===== src/rtl/timing_check_monitor.sv =====
// timing_check_monitor: synthesisable multi-channel setup/hold window checker.
// Each channel measures data/reference event spacing in clk cycles and logs violations.
module timing_check_monitor #(
  parameter int CHANNELS  = 4,
  parameter int SETUP_CYC = 2,
  parameter int HOLD_CYC  = 2,
  parameter int CNT_W     = 8
) (
  input  logic                        clk,
  input  logic                        rst_n,
  input  logic [CHANNELS-1:0]         data_i,
  input  logic [CHANNELS-1:0]         ref_i,
  input  logic [CHANNELS-1:0]         cond_i,
  input  logic [2*CHANNELS-1:0]       data_edge_i,
  input  logic [2*CHANNELS-1:0]       ref_edge_i,
  input  logic                        clr_i,
  output logic [CHANNELS-1:0]         setup_viol_o,
  output logic [CHANNELS-1:0]         hold_viol_o,
  output logic [CHANNELS-1:0]         notifier_o,
  output logic [CHANNELS*CNT_W-1:0]   viol_cnt_o,
  output logic [CHANNELS-1:0]         sticky_o,
  output logic                        irq_o
);

  localparam int MAXD = (SETUP_CYC > HOLD_CYC) ? SETUP_CYC : HOLD_CYC;
  localparam int DW   = (MAXD < 2) ? 1 : $clog2(MAXD + 1);
  localparam logic [DW-1:0] MAXD_L  = DW'(MAXD);
  localparam logic [DW-1:0] SETUP_L = DW'(SETUP_CYC);
  localparam logic [DW-1:0] HOLD_L  = DW'(HOLD_CYC);

  // Sampled inputs: *_smp_r holds the value taken at the latest edge, *_prv_r the one before.
  logic [CHANNELS-1:0]       data_smp_r;
  logic [CHANNELS-1:0]       data_prv_r;
  logic [CHANNELS-1:0]       ref_smp_r;
  logic [CHANNELS-1:0]       ref_prv_r;
  logic [CHANNELS-1:0]       cond_smp_r;
  logic [2*CHANNELS-1:0]     dsel_smp_r;
  logic [2*CHANNELS-1:0]     rsel_smp_r;
  logic                      prime_r;
  logic                      evt_vld_r;

  logic [DW-1:0]             d_cnt_r [CHANNELS];
  logic [DW-1:0]             r_cnt_r [CHANNELS];
  logic [DW-1:0]             d_nxt_s [CHANNELS];
  logic [DW-1:0]             r_nxt_s [CHANNELS];

  logic [CHANNELS-1:0]       d_evt_s;
  logic [CHANNELS-1:0]       r_evt_s;
  logic [CHANNELS-1:0]       setup_s;
  logic [CHANNELS-1:0]       hold_s;
  logic [CHANNELS-1:0]       viol_s;

  logic [CHANNELS*CNT_W-1:0] cnt_r;
  logic [CHANNELS*CNT_W-1:0] cnt_nxt_s;
  logic [CNT_W-1:0]          cnt_base_s;
  logic [CHANNELS-1:0]       sticky_r;
  logic [CHANNELS-1:0]       sticky_nxt_s;
  logic [CHANNELS-1:0]       setup_r;
  logic [CHANNELS-1:0]       hold_r;
  logic [CHANNELS-1:0]       notifier_r;
  logic                      irq_r;

  function automatic logic edge_hit(input logic prv, input logic cur, input logic [1:0] sel);
    logic hit;
    case (sel)
      2'b01:   hit = ~prv & cur;
      2'b10:   hit = prv & ~cur;
      2'b11:   hit = prv ^ cur;
      default: hit = 1'b0;
    endcase
    return hit;
  endfunction

  // Event detection and distance update; a coincident pair resolves to setup first.
  always_comb begin
    d_evt_s = {CHANNELS{1'b0}};
    r_evt_s = {CHANNELS{1'b0}};
    setup_s = {CHANNELS{1'b0}};
    hold_s  = {CHANNELS{1'b0}};
    for (int c = 0; c < CHANNELS; c++) begin
      d_nxt_s[c] = MAXD_L;
      r_nxt_s[c] = MAXD_L;
      if (evt_vld_r) begin
        d_evt_s[c] = edge_hit(data_prv_r[c], data_smp_r[c], dsel_smp_r[2*c +: 2]) & cond_smp_r[c];
        r_evt_s[c] = edge_hit(ref_prv_r[c], ref_smp_r[c], rsel_smp_r[2*c +: 2]);
      end else begin
        d_evt_s[c] = 1'b0;
        r_evt_s[c] = 1'b0;
      end
      if (d_evt_s[c]) begin
        d_nxt_s[c] = {DW{1'b0}};
      end else if (d_cnt_r[c] >= MAXD_L) begin
        d_nxt_s[c] = MAXD_L;
      end else begin
        d_nxt_s[c] = d_cnt_r[c] + DW'(1);
      end
      if (r_evt_s[c]) begin
        r_nxt_s[c] = {DW{1'b0}};
      end else if (r_cnt_r[c] >= MAXD_L) begin
        r_nxt_s[c] = MAXD_L;
      end else begin
        r_nxt_s[c] = r_cnt_r[c] + DW'(1);
      end
      setup_s[c] = r_evt_s[c] & (d_nxt_s[c] < SETUP_L);
      hold_s[c]  = d_evt_s[c] & ~setup_s[c] & (r_nxt_s[c] < HOLD_L);
    end
  end

  assign viol_s = setup_s | hold_s;

  // Counter and sticky next state; a violation landing with clr_i still records.
  always_comb begin
    cnt_nxt_s    = cnt_r;
    cnt_base_s   = {CNT_W{1'b0}};
    sticky_nxt_s = clr_i ? viol_s : (sticky_r | viol_s);
    for (int c = 0; c < CHANNELS; c++) begin
      cnt_base_s = clr_i ? {CNT_W{1'b0}} : cnt_r[c*CNT_W +: CNT_W];
      if (viol_s[c] && !(&cnt_base_s)) begin
        cnt_nxt_s[c*CNT_W +: CNT_W] = cnt_base_s + CNT_W'(1);
      end else begin
        cnt_nxt_s[c*CNT_W +: CNT_W] = cnt_base_s;
      end
    end
  end

  // Sampling pipeline and priming: events become valid from the second edge after reset.
  always_ff @(posedge clk or negedge rst_n) begin
    if (!rst_n) begin
      data_smp_r <= {CHANNELS{1'b0}};
      data_prv_r <= {CHANNELS{1'b0}};
      ref_smp_r  <= {CHANNELS{1'b0}};
      ref_prv_r  <= {CHANNELS{1'b0}};
      cond_smp_r <= {CHANNELS{1'b0}};
      dsel_smp_r <= {(2*CHANNELS){1'b0}};
      rsel_smp_r <= {(2*CHANNELS){1'b0}};
      prime_r    <= 1'b0;
      evt_vld_r  <= 1'b0;
    end else begin
      data_smp_r <= data_i;
      data_prv_r <= data_smp_r;
      ref_smp_r  <= ref_i;
      ref_prv_r  <= ref_smp_r;
      cond_smp_r <= cond_i;
      dsel_smp_r <= data_edge_i;
      rsel_smp_r <= ref_edge_i;
      prime_r    <= 1'b1;
      evt_vld_r  <= prime_r;
    end
  end

  // Distance counters and violation bookkeeping.
  always_ff @(posedge clk or negedge rst_n) begin
    if (!rst_n) begin
      for (int c = 0; c < CHANNELS; c++) begin
        d_cnt_r[c] <= MAXD_L;
        r_cnt_r[c] <= MAXD_L;
      end
      setup_r    <= {CHANNELS{1'b0}};
      hold_r     <= {CHANNELS{1'b0}};
      notifier_r <= {CHANNELS{1'b0}};
      cnt_r      <= {(CHANNELS*CNT_W){1'b0}};
      sticky_r   <= {CHANNELS{1'b0}};
      irq_r      <= 1'b0;
    end else begin
      for (int c = 0; c < CHANNELS; c++) begin
        d_cnt_r[c] <= d_nxt_s[c];
        r_cnt_r[c] <= r_nxt_s[c];
      end
      setup_r    <= setup_s;
      hold_r     <= hold_s;
      notifier_r <= notifier_r ^ viol_s;
      cnt_r      <= cnt_nxt_s;
      sticky_r   <= sticky_nxt_s;
      irq_r      <= |sticky_r;
    end
  end

  assign setup_viol_o = setup_r;
  assign hold_viol_o  = hold_r;
  assign notifier_o   = notifier_r;
  assign viol_cnt_o   = cnt_r;
  assign sticky_o     = sticky_r;
  assign irq_o        = irq_r;

endmodule


===== config.mk =====
export PLATFORM = asap7
export DESIGN_NAME = timing_check_monitor
export DESIGN_NICKNAME = d
export VERILOG_FILES = /design/src/rtl/timing_check_monitor.sv
export SDC_FILE = /design/constraint.sdc
export NUM_CORES = 1
export LEC_CHECK = 0
export BUFFER_PORTS_ARGS = -buffer_cell BUFx2_ASAP7_75t_R
export CAP_MARGIN = 10
export CORE_ASPECT_RATIO = 0.5
export CORE_MARGIN = 0.75
export CORE_UTILIZATION = 56
export CORNER = BC
export CTS_CLUSTER_SIZE = 16
export DETAILED_ROUTE_END_ITERATION = 6
export GPL_TIMING_DRIVEN = 0
export HOLD_SLACK_MARGIN = 2.0
export PLACE_DENSITY = 0.89
export SYNTH_ARGS = -nofsm -noshare
export SYNTH_HDL_FRONTEND = slang
export SYNTH_SLANG_ARGS = --single-unit

===== constraint.sdc =====
# times in ps, capacitances in fF
create_clock -name clk -period 300 [get_ports clk]
set_clock_uncertainty 20 [all_clocks]
set_input_delay 60 -clock clk [delete_from_list [all_inputs] [get_ports clk]]
set_output_delay 60 -clock clk [all_outputs]
set_load 10 [all_outputs]

===== asap7_excerpts/config.mk =====
# Some lines of asap7/config.mk
# The design's config.mk overrides what is set with ?=.
export DONT_USE_CELLS          = *x1p*_ASAP7* *xp*_ASAP7*
export DONT_USE_CELLS          += SDF* ICG*
export PLACE_DENSITY ?= 0.60
export MIN_ROUTING_LAYER       ?= M2
export MIN_CLK_ROUTING_LAYER   ?= M4
export MAX_ROUTING_LAYER       ?= M7

===== asap7_excerpts/tech.lef =====
# Some lines of asap7/lef/asap7_tech_1x_201209.lef
LAYER M1
  TYPE ROUTING ;
  DIRECTION VERTICAL ;
  PITCH 0.036 ;
  WIDTH 0.018 ;
END M1
LAYER M2
  TYPE ROUTING ;
  DIRECTION HORIZONTAL ;
  WIDTH 0.018 ;
  PITCH 0.045 0.036 ;
END M2
LAYER M3
  TYPE ROUTING ;
  DIRECTION VERTICAL ;
  PITCH 0.036 ;
  WIDTH 0.018 ;
END M3
LAYER M4
  TYPE ROUTING ;
  DIRECTION HORIZONTAL ;
  PITCH 0.048 ;
  WIDTH 0.024 ;
END M4
LAYER M5
  TYPE ROUTING ;
  DIRECTION VERTICAL ;
  PITCH 0.048 ;
  WIDTH 0.024 ;
END M5
LAYER M6
  TYPE ROUTING ;
  DIRECTION HORIZONTAL ;
  PITCH 0.064 ;
  WIDTH 0.032 ;
END M6
LAYER M7
  TYPE ROUTING ;
  DIRECTION VERTICAL ;
  PITCH 0.064 ;
  WIDTH 0.032 ;
  TYPE ROUTING ;
  DIRECTION VERTICAL ;
END M7
# Some lines of asap7/lef/asap7sc7p5t_28_R_1x_220121a.lef
SITE asap7sc7p5t
  CLASS CORE ;
  SIZE 0.054 BY 0.270 ;
END asap7sc7p5t

===== asap7_excerpts/setRC.tcl =====
# Some lines of asap7/setRC.tcl
# Resistance in kohm and capacitance in fF, per um of wire. Final timing uses extracted values instead.
set_layer_rc -layer M2 -resistance 4.62311E-02 -capacitance 1.84542E-01
set_layer_rc -layer M3 -resistance 3.63251E-02 -capacitance 1.53955E-01
set_layer_rc -layer M4 -resistance 2.03083E-02 -capacitance 1.89434E-01
set_layer_rc -layer M5 -resistance 1.93005E-02 -capacitance 1.71593E-01
set_layer_rc -layer M6 -resistance 1.18619E-02 -capacitance 1.76146E-01
set_layer_rc -layer M7 -resistance 1.25311E-02 -capacitance 1.47030E-01
set_wire_rc -signal -resistance 3.23151E-02 -capacitance 1.73323E-01
set_wire_rc -clock -resistance 5.13971E-02 -capacitance 1.44549E-01

===== asap7_excerpts/cells.lib =====
/* Excerpt of the cell library that the flow read, with its values unchanged. It holds, for a
   selection of cell families, the type with the most instances after synthesis of run 1. Some cells
   of the worst setup path after synthesis of run 1 are included. Some of that path's arcs have
   their delay table, with only the index points near the path's slews and loads. Of an arc's
   conditions, only those that set its delay on the path are kept. All files have the units and
   conditions of the first. Other cells, attributes and tables are omitted. */
/* asap7/lib/NLDM/asap7sc7p5t_AO_RVT_FF_nldm_211120.lib.gz */
library (asap7sc7p5t_AO_RVT_FF_nldm_211120) {
  delay_model : table_lookup;
  capacitive_load_unit (1,ff);
  leakage_power_unit : "1pW";
  time_unit : "1ps";
  voltage_unit : "1V";
  nom_temperature : 0;
  nom_voltage : 0.77;
  operating_conditions (PVT_0P77V_0C) {
    process : 1;
    temperature : 0;
    voltage : 0.77;
  }
  lu_table_template (delay_template_7x7_x1) {
    variable_1 : input_net_transition;
    variable_2 : total_output_net_capacitance;
  }
  cell (AO221x1_ASAP7_75t_R) {
    area : 0.1458;
    pin (Y) {
      direction : output;
      function : "(A1 * A2) + (B1 * B2) + (C)";
      timing () {
        related_pin : "C";
        timing_sense : positive_unate;
        timing_type : combinational;
        when : "(A1 * !A2 * B1 * !B2)";
        cell_fall (delay_template_7x7_x1) {
          index_1 ("5, 10, 20");
          index_2 ("0.72, 1.44, 2.88");
          values ( \
            "20.9785, 23.5442, 27.8095", \
            "22.1031, 24.6781, 28.9409", \
            "24.3661, 26.9338, 31.2034" \
          );
        }
      }
    }
    pin (A1) {
      direction : input;
      capacitance : 0.524398;
    }
    pin (A2) {
      direction : input;
      capacitance : 0.490212;
    }
    pin (B1) {
      direction : input;
      capacitance : 0.570435;
    }
    pin (B2) {
      direction : input;
      capacitance : 0.537586;
    }
    pin (C) {
      direction : input;
      capacitance : 0.534412;
    }
  }
}
/* asap7/lib/NLDM/asap7sc7p5t_INVBUF_RVT_FF_nldm_220122.lib.gz */
library (asap7sc7p5t_INVBUF_RVT_FF_nldm_211120) {
  lu_table_template (delay_template_7x7_x1) {
    variable_1 : input_net_transition;
    variable_2 : total_output_net_capacitance;
  }
  cell (BUFx6f_ASAP7_75t_R) {
    area : 0.1458;
    pin (Y) {
      direction : output;
      function : "A";
      timing () {
        related_pin : "A";
        timing_sense : positive_unate;
        timing_type : combinational;
        cell_fall (delay_template_7x7_x1) {
          index_1 ("5, 10, 20");
          index_2 ("5.76, 11.52");
          values ( \
            "13.293, 16.0337", \
            "14.9841, 17.745", \
            "18.0847, 20.795" \
          );
        }
      }
    }
    pin (A) {
      direction : input;
      capacitance : 1.33316;
    }
  }
  cell (INVx1_ASAP7_75t_R) {
    area : 0.04374;
    leakage_power () {
      value : 32.6162;
    }
    pin (Y) {
      direction : output;
      function : "!A";
    }
    pin (A) {
      direction : input;
      capacitance : 0.683716;
    }
  }
}
/* asap7/lib/NLDM/asap7sc7p5t_SIMPLE_RVT_FF_nldm_211120.lib.gz */
library (asap7sc7p5t_SIMPLE_RVT_FF_nldm_250407) {
  lu_table_template (delay_template_7x7) {
    variable_1 : input_net_transition;
    variable_2 : total_output_net_capacitance;
  }
  cell (AND3x1_ASAP7_75t_R) {
    area : 0.08748;
    cell_leakage_power : 64.4823;
    leakage_power () {
      value : 64.4823;
    }
    pin (Y) {
      direction : output;
      function : "(A * B * C)";
    }
    pin (A) {
      direction : input;
      capacitance : 0.653322;
    }
    pin (B) {
      direction : input;
      capacitance : 0.612447;
    }
    pin (C) {
      direction : input;
      capacitance : 0.645417;
    }
  }
  cell (NOR2x1_ASAP7_75t_R) {
    area : 0.08748;
    cell_leakage_power : 45.8729;
    leakage_power () {
      value : 45.8729;
    }
    pin (Y) {
      direction : output;
      function : "(!A * !B)";
      timing () {
        related_pin : "A";
        timing_sense : negative_unate;
        timing_type : combinational;
        cell_fall (delay_template_7x7) {
          index_1 ("5, 10, 20");
          index_2 ("0.72, 1.44");
          values ( \
            "6.96654, 8.75091", \
            "8.47459, 10.2766", \
            "10.7685, 13.0528" \
          );
        }
      }
    }
    pin (A) {
      direction : input;
      capacitance : 1.08944;
    }
    pin (B) {
      direction : input;
      capacitance : 1.10419;
    }
  }
  cell (OR2x2_ASAP7_75t_R) {
    area : 0.08748;
    cell_leakage_power : 106.799;
    leakage_power () {
      value : 106.799;
    }
    pin (Y) {
      direction : output;
      function : "(A) + (B)";
      timing () {
        related_pin : "B";
        timing_sense : positive_unate;
        timing_type : combinational;
        cell_rise (delay_template_7x7) {
          index_1 ("10, 20");
          index_2 ("1.44, 2.88");
          values ( \
            "15.043, 17.3886", \
            "17.8193, 20.1622" \
          );
        }
      }
    }
    pin (A) {
      direction : input;
      capacitance : 0.574119;
    }
    pin (B) {
      direction : input;
      capacitance : 0.572042;
    }
  }
}
/* asap7/lib/NLDM/asap7sc7p5t_SEQ_RVT_FF_nldm_220123.lib */
library (asap7sc7p5t_SEQ_RVT_FF_nldm_220123) {
  cell (DFFASRHQNx1_ASAP7_75t_R) {
    area : 0.37908;
    leakage_power () {
      value : 190.671;
    }
    pin (QN) {
      direction : output;
      function : "IQN";
    }
    pin (CLK) {
      direction : input;
      capacitance : 0.503152;
    }
    pin (D) {
      direction : input;
      capacitance : 0.623429;
    }
    pin (RESETN) {
      direction : input;
      capacitance : 0.802909;
    }
    pin (SETN) {
      direction : input;
      capacitance : 1.16446;
    }
    ff (IQN,IQNN) {
      clear : "!SETN";
      clocked_on : "CLK";
      next_state : "!D";
      preset : "!RESETN";
    }
  }
}

# Yosys cells after proc, flatten, opt, wreduce, memory -nomap -nowiden
# Cells that the tools add are included.
[totals]
in_bits = 31
ff_bits = 103
wordCells = 196
output_inout_bits = 49
[op_classes]
eq_ne = 24
n_reduce_logical = 13
n_bitwise = 63
addsub = 12
n_mux = 45
magnitude_cmp = 16
[ops]
columns = ["op", "count"]
rows = [
  ["$mux W8", 8],
  ["$add A8 B1 Y8 const B", 4],
  ["$and A1 B1 Y1", 32],
  ["$eq A2 B2 Y1 const B", 16],
  ["$mux W2", 16],
  ["$reduce_and A8 Y1", 4],
  ["$pmux W1 S3", 8],
  ["$not A1 Y1", 20],
  ["$add A2 B1 Y2 const B", 8],
  ["$eq A2 B1 Y1 const B", 8],
  ["$ge A2 B2 Y1 const B", 8],
  ["$lt A2 B2 Y1 const B", 8],
  ["$mux W1", 12],
  ["$or A4 B4 Y4", 2],
  ["$xor A1 B1 Y1", 8],
  ["$logic_and A1 B1 Y1", 4],
  ["$logic_not A1 Y1", 4],
  ["$mux W4", 1],
  ["$reduce_or A4 Y1", 1],
  ["$xor A4 B4 Y4", 1],
]

# Depth between registers and ports, before layout
# Gate-level depths: netlist of run 1.
[depth]
ltp_word = 15
depth_mapped = 8
mapped_depth_nobuf = 6

# Worst setup path before layout of run 1
# Ideal clock, no wire load.
[synth_path]
kind = "in2reg"
startpoint = "in clr_i"
endpoint = "reg cnt_r[20] (netlist: viol_cnt_o[20])"
n_path_buf = 2
setup_ps = 14.7
t_arrival_ps = 197.8
path_slack_ps = 67.5
cell_stages = 8
cell_sequence = "BUFx6f > OR4x1 > OR2x2 > NOR2x1 > AO221x1 > BUFx6f > OR4x1 > XNOR2x2"
[synth_between]
elab_chain_cells = 5
[synth_lines]
columns = ["item", "line_no", "rtl"]
rows = [
  ["start: declaration", "16", "input logic clr_i,"],
  ["$mux W8 *", "117", "cnt_base_s = clr_i ? {CNT_W{1'b0}} : cnt_r[c*CNT_W +: CNT_W];"],
  ["branches (longest 3 deep; another with $add A8 B1 Y8)", "--", ""],
  ["$mux W8 *", "118", "if (viol_s[c] && !(&cnt_base_s)) begin"],
  ["via cnt_nxt_s[20]", "54", "logic [CHANNELS*CNT_W-1:0] cnt_nxt_s;"],
  ["end signal: assignment", "161", "cnt_r <= {(CHANNELS*CNT_W){1'b0}};"],
  ["end signal: assignment", "172", "cnt_r <= cnt_nxt_s;"],
  ["end: declaration", "53", "logic [CHANNELS*CNT_W-1:0] cnt_r;"],
]
# Mark *: on every way through the listed nets, which the timed path passes.

# Final worst setup path of run 1
[layout_path]
startpoint = "reg cnt_r[8] (netlist: viol_cnt_o[8])"
endpoint = "reg cnt_r[13] (netlist: viol_cnt_o[13])"
[layout_between]
elab_chain_cells = 5
[layout_lines]
columns = ["item", "line_no"]
rows = [
  ["$mux W8 *", "117"],
  ["branches (longest 3 deep; another with $add A8 B1 Y8)", "--"],
  ["$mux W8 *", "118"],
  ["via cnt_nxt_s[13]", "54"],
]
# Marks and branches as above.

# Use of the excerpt's cells after synthesis of run 1
[synth_cell_usage]
columns = ["lib_cell", "count", "total_area_um2"]
rows = [
  ["DFFASRHQNx1", 103, 39.045],
  ["INVx1", 68, 2.974],
  ["NOR2x1", 25, 2.187],
  ["OR2x2", 19, 1.662],
  ["AND3x1", 16, 1.400],
  ["BUFx6f", 6, 0.875],
  ["AO221x1", 3, 0.437],
  ["other types (24)", 136, 14.449],
  ["all cells", 376, 63.029],
]

# Worst setup path after synthesis of run 1, arc by arc
# Ideal clock, no wire load.
[synth_path_start]
kind = "in2reg"
input_arrival_ps = 60.0
[synth_path_arcs]
columns = ["lib_cell", "arc", "edges", "input_slew_ps", "fanout", "load_fF", "arc_delay_ps", "out_arrival_ps"]
rows = [
  ["BUFx6f", "A to Y", "rise to rise", 0.0, 10, 6.76, 11.8, 71.8],
  ["OR4x1", "A to Y", "rise to rise", 10.1, 2, 1.21, 12.9, 84.8],
  ["OR2x2", "B to Y", "rise to rise", 10.4, 2, 2.30, 16.6, 101.3],
  ["NOR2x1", "A to Y", "rise to fall", 10.5, 1, 0.53, 8.1, 109.4],
  ["AO221x1", "C to Y", "fall to fall", 8.1, 1, 1.33, 23.9, 133.3],
  ["BUFx6f", "A to Y", "fall to fall", 11.8, 10, 7.92, 16.6, 149.9],
  ["OR4x1", "D to Y", "fall to fall", 10.2, 1, 0.92, 27.1, 177.0],
  ["XNOR2x2", "B to Y", "fall to rise", 11.4, 1, 0.62, 20.8, 197.8],
]
[synth_capture]
t_arrival_ps = 197.8
required_time_ps = 265.3
path_slack_ps = 67.5

==> impl_metrics.ini, run 1 <==
[cells_and_area]
antenna_cells = 0
nets = 658
nFillCells = 539
drive_gt1_share_pct = 37.2
syn2layout_area_growth_pct = 29.3
fin_cells = 686

[cts]
clock_sinks = 103
clockBufferDepth = 2
clkTransAtPathRegs_ps = 23
cts_tree = done
htreeDepth = 3
cts_buffers = 9
cts_setup_buffers = 0
clk_latency_ps = 49
post_cts_resized = 0
clockRootBuffer = BUFx4

[power]
worst_ir_drop_vdd_uv = 4680
power_density_nw_per_um2 = 14100
leakagePower_nw = 38.0
finalPower_mw = 1.15

[drt]
first_pass_iters = 3
drc = 0
drt-initial-drc-count = 124
dr_wl_m4_um = 116
routed_wl_um = 1080
ant_nets = 0
via_per_inst = 6.24
vias = 4281
wl_m3_um = 536
wire_per_inst_um = 1.57
wl_m2_um = 377

[synthesis]
ys_warn_count = 1
yosys.area.top_type_share_pct = 61.9
synth_cells = 376
ys_ff_latch = 103
synth.largest_area_cell = DFFASRHQNx1
syn_area_per_cell_um2 = 0.168
ys_seq_area_share_pct = 61.9
netlist_area_um2 = 63.0
synthDistinctLibCells = 31
netlist_top_cells_area = DFFASRHQNx1 62%, INVx1 4.7%, NOR2x1 3.5%, XNOR2x2 2.8%, OAI21x1 2.8%

[critical_path]
cp.arrival_ps = 270
critPathKind = reg -> reg
crit_path_max_fanout = 10
worstSetupEndpointType = flip-flop
required_ps = 315
start_kind = flip-flop

[job]
cap_violations = 0

[timing]
fin_crit_ps = 255
finalHoldViolCount = 0
finalMaxSlewViolations = 0
finalSetupViolCount = 0
fmax_ghz = 3.92
tightest_slew_ps = 125
fin_tns_setup_ps = 0
rsz0062_at_grt = false
fin_crit_sh_pct = 85.0
maxSlewHeadroom_pct = 60.8

[placed_design]
numPortBuffers = 79
dp_cells = 614
place_hpwl_um = 751
place_congestion = 0.554

[floorplan]
io_pins = 80
core.rowCount = 27
die_w_um = 16.5
core_um2 = 109
dieArea_um2 = 149
die_h_um = 9.00
initial_core_util_pct = 57.8

[grt]
first_global_vias = 3982
grt_pass1_wl_um = 1760
grt_max_degree = 37
overflow = 0
grt_use_total_pct = 9.44

[outcome]
status = completed

[worst_hold_path]
min_path_type = in -> async
[worst max-delay path, stage by stage (launching register included)]
cell	delay (ps)
DFFASRHQNx1	61
OR5x1	44
OR3x1	31
NOR2x1	11
AO221x1	21
BUFx6f	18
OA211x2	20
AO21x1	11
[per-stage QoR]
stage               hold slack [ps]  instance area (um^2)  utilization, %  worst slack (ps)
floorplan                      10.8                  67.5               -              67.5
global route                   7.01                  81.5            74.7              43.3
global placement               10.9                  74.9            68.7              33.8
finish                         6.53                  81.5            74.7              44.9
CTS                            9.64                  81.5            74.7              48.1
detailed placement             11.1                  75.5            69.2              39.3
[metal layers]
layer	track usage, %	vias up	part of all wire (%)
M7	0	-	0
M6	0	0	0
M5	2.79	0	4.1
M4	3.05	59	11
M3	19.5	288	50
M2	21.1	2338	35
M1	-	1596	-
[where the power goes]
part | switching (mW) | internal, mW
Clock | 0.170 | 0.143
Sequential | 0.0473 | 0.476
Combinational | 0.187 | 0.126
Total | 0.405 | 0.745
[cells in the final DEF (no fill, tap or decap), types with 12 or more instances in the layout]
cell         instances
TIEHIx1            104
OAI21x1             15
INVx1               68
NOR2x1              25
OR2x2               19
AND2x2              12
BUFx2              139
AND3x1              16
AO21x1              16
DFFASRHQNx1        103
OR3x1               17
[what timing repair did]
item,in CTS,in global routing
endpoints found under the setup margin,0,0
endpoints found under the hold margin,28,0
hold buffers,56,0
[state kept, by name, summed over array words and instances (netlist names)]
signal,cells
viol_cnt_o,32
d_cnt_r,8
dsel_smp_r,8
r_cnt_r,8
rsel_smp_r,8
cond_smp_r,4
data_prv_r,4
data_smp_r,4
hold_viol_o,4
notifier_o,4
ref_prv_r,4
ref_smp_r,4
setup_viol_o,4
sticky_o,4
evt_vld_r,1
irq_o,1
prime_r,1
[synthesized netlist by cell type]
master / count
DFFASRHQNx1: 103
INVx1: 68
NOR2x1: 25
OR2x2: 19
OR3x1: 17
AND3x1: 16
AO21x1: 16
OAI21x1: 15
AND2x2: 12
XNOR2x2: 11
NAND2x1: 9
OA211x2: 9
OA21x2: 8
OR4x1: 7
BUFx6f: 6
OR4x2: 4
OR5x1: 4
AO221x1: 3
BUFx2: 3
OR3x2: 3
XNOR2x1: 3
AO21x2: 2
AOI21x1: 2
INVx2: 2
NOR3x1: 2
OAI22x1: 2
AND4x1: 1
AO33x2: 1
BUFx5: 1
INVx3: 1
TIEHIx1: 1
[worst paths after layout]
kind | from | slack, ps | cells past startpoint | to
max reg2reg | viol_cnt_o[8] | 45 | 7 | viol_cnt_o[13]
min | rst_n | 7 | 1 | data_prv_r[2]
min reg2reg | prime_r | 11 | 1 | evt_vld_r
max in group asynchronous | rst_n | 130 | 3 | r_cnt_r[7]
min in group clk | ref_i[1] | 11 | 3 | ref_smp_r[1]
max | viol_cnt_o[8] | 45 | 7 | viol_cnt_o[13]
[final cells by class]
cell class / count / area, um^2 / share of cell area [%]
buffer: 10 / 1.21 / 1.49
clock buffer: 13 / 1.63 / 2.00
clock inverter: 3 / 0.262 / 0.322
inverter: 71 / 3.16 / 3.88
multi-input combinational: 191 / 19.6 / 24.0
sequential: 103 / 39.0 / 47.9
tap: 54 / 1.57 / 1.93
tie: 104 / 4.55 / 5.58
timing repair buffer: 137 / 10.5 / 12.9
[logic make-up after synthesis]
| logic type | after synthesis | share of synthesized area [%] |
|---|---|---|
| XOR/XNOR | 14 | 3.63 |
| buffers and inverters | 81 | 6.94 |
| AND/OR/NAND/NOR | 119 | 17.4 |
| other | 1 | 0.0694 |
| AO/OA/AOI/OAI | 58 | 10.0 |
| flip-flops | 103 | 61.9 |
(Power assumes the default switching activity.)
==> inputs of run 2 (changes only) <==
==> config.mk (replaced) <==
export PLATFORM = asap7
export DESIGN_NAME = timing_check_monitor
export DESIGN_NICKNAME = d
export VERILOG_FILES = /design/src/rtl/timing_check_monitor.sv
export SDC_FILE = /design/constraint.sdc
export NUM_CORES = 1
export LEC_CHECK = 0
export CAP_MARGIN = 10
export CORE_ASPECT_RATIO = 0.5
export CORE_MARGIN = 0.75
export CORE_UTILIZATION = 60
export CORNER = BC
export CTS_CLUSTER_SIZE = 16
export DETAILED_ROUTE_END_ITERATION = 6
export DONT_BUFFER_PORTS = 1
export HOLD_SLACK_MARGIN = 2.0
export PLACE_DENSITY = 0.87
export SYNTH_ARGS = -nofsm -noshare
export SYNTH_HDL_FRONTEND = slang
export SYNTH_SLANG_ARGS = --single-unit
==> impl_metrics.ini, run 2 (synthesis results as in run 1) <==
[outcome]
status = completed

[critical_path]
crit_path_max_fanout = 12
critPathKind = reg -> reg
cpPeakStageDelay_ps = 73
worstSetupEndpointType = flip-flop
cp.buffers_inverters = 0
start_kind = flip-flop
cp.arrival_ps = 282
required_ps = 316
reg2reg_from = evt_vld_r
rr_worst_depth = 5
cp_slowest_cell = DFFASRHQNx1
r2r_slack_ps = 34
rr_endpoint = viol_cnt_o[12]
critPathTopFamily = simple AND/OR/NAND/NOR gates
crit_chain = OR4x2 > AND2x2 > AO221x1 > OR2x2 > XNOR2x2

[floorplan]
dieArea_um2 = 140
die_h_um = 8.75
io_pins = 80
core_um2 = 102
initial_core_util_pct = 62.0
core.rowCount = 26
die_w_um = 16.0

[timing]
fin_crit_sh_pct = 88.6
fin_tns_setup_ps = 0
rsz0062_at_grt = false
maxSlewHeadroom_pct = 37.5
fin_crit_ps = 266
hold_ws_ps = 5.68
finalSetupViolCount = 0
finalMaxSlewViolations = 0
fmax_ghz = 3.76
tightest_slew_ps = 200
finalHoldViolCount = 0

[cts]
htreeDepth = 3
cts_buffers = 9
cts_tree = done
clock_sinks = 103
clk_latency_ps = 49
clockBufferDepth = 2
clockRootBuffer = BUFx4
clkTransAtPathRegs_ps = 23

[worst_hold_path]
holdPathEnd = viol_cnt_o[24]
min_path_type = in -> reg
hold_depth = 2
hold_start = clr_i

[power]
power_frac_seq_pct = 47.9
switching_power_mw = 0.396
power_density_nw_per_um2 = 14400
leakagePower_nw = 32.7
worst_ir_drop_vdd_uv = 4490
power_frac_comb_pct = 25.2
clockPowerShare_pct = 26.9
finalPower_mw = 1.10
p_int_mw = 0.700
p_sw_share_pct = 36.1

[grt]
grt_use_total_pct = 9.86
grt_pass1_wl_um = 1780
first_global_vias = 3797
overflow = 0
grt_max_degree = 104

[cells_and_area]
largest_reg_flops = 32
antenna_cells = 0
syn2layout_area_growth_pct = 21.0
nFillCells = 447
layout_commonest_cell = TIEHIx1
multi_input_area_um2 = 19.6
nets = 601
drive_gt1_share_pct = 30.8
regArea_um2 = 39.0
fin_area_um2 = 76.2
final_cell_mix = 104 x TIEHIx1, 103 x DFFASRHQNx1, 88 x BUFx2

[drt]
ant_nets = 0
drt-initial-drc-count = 37
wire_per_inst_um = 1.73
first_pass_iters = 2
routed_wl_um = 1080
drc = 0
vias = 4092
via_per_inst = 6.54

[placed_design]
postPlaceCellArea_um2 = 67.9
numPortBuffers = 0
place_congestion = 0.552
place_hpwl_um = 686

[job]
cap_violations = 0
-- run 2: cell types whose count changed in the layout (fill, tap and decap cells not counted), sizes merged --
cell  previous run  this run
BUF            160       101
INV             74        75
-- run 2: final cells by class --
cell class                 instances  share of cell area [%]
tap                               52                    1.99
tie                              104                    5.97
inverter                          71                    4.15
sequential                       103                    51.2
timing repair buffer              90                    8.76
clock buffer                      11                    1.82
clock inverter                     4                   0.440
multi-input combinational        191                    25.7
-- run 2: worst max path at each step --
stage	depth (start not counted)	slack, ps	start	to
finish	5	34	evt_vld_r	viol_cnt_o[12]
global placement	5	44	evt_vld_r	viol_cnt_o[12]
floorplan	8	68	clr_i	viol_cnt_o[20]
detailed placement	5	40	evt_vld_r	viol_cnt_o[12]
global route	5	26	evt_vld_r	viol_cnt_o[12]
CTS	5	36	evt_vld_r	viol_cnt_o[12]
-- run 2: per-layer routing --
metal	global-route usage, %	up-vias	wire length, um
M6	0	0	0
M1	-	1479	-
M4	3.08	57	115
M3	20.6	294	560
M7	0	-	0
M2	21.8	2262	364
M5	2.77	0	43
-- run 2: repair_timing --
action / 4_1_cts / 5_1_grt
setup buffers: 0 / 0
setup endpoints to repair: 0 / 0
hold buffers: 87 / 2
hold endpoints to repair: 143 / 8
-- run 2: power groups by stage --
| stage | Clock, mW | Sequential [mW] | Combinational, mW |
|---|---|---|---|
| 6_report | 0.295 | 0.525 | 0.276 |
| 5_1_grt | 0.309 | 0.529 | 0.288 |
| 4_1_cts | 0.295 | 0.524 | 0.274 |
| 3_5_place_dp | 0 | 0.536 | 0.237 |
| 3_3_place_gp | 0 | 0.534 | 0.235 |
| 2_1_floorplan | 0 | 0.530 | 0.236 |
-- run 2: through the flow --
| step | instances | setup WS (ps) | utilization (%) |
|---|---|---|---|
| floorplan | 479 | 67.5 | - |
| global placement | 522 | 43.5 | 66.9 |
| detailed placement | 522 | 40.1 | 66.9 |
| CTS | 624 | 35.5 | 74.9 |
| global route | 626 | 26.1 | 75.0 |
| finish | 626 | 34.1 | 75.0 |
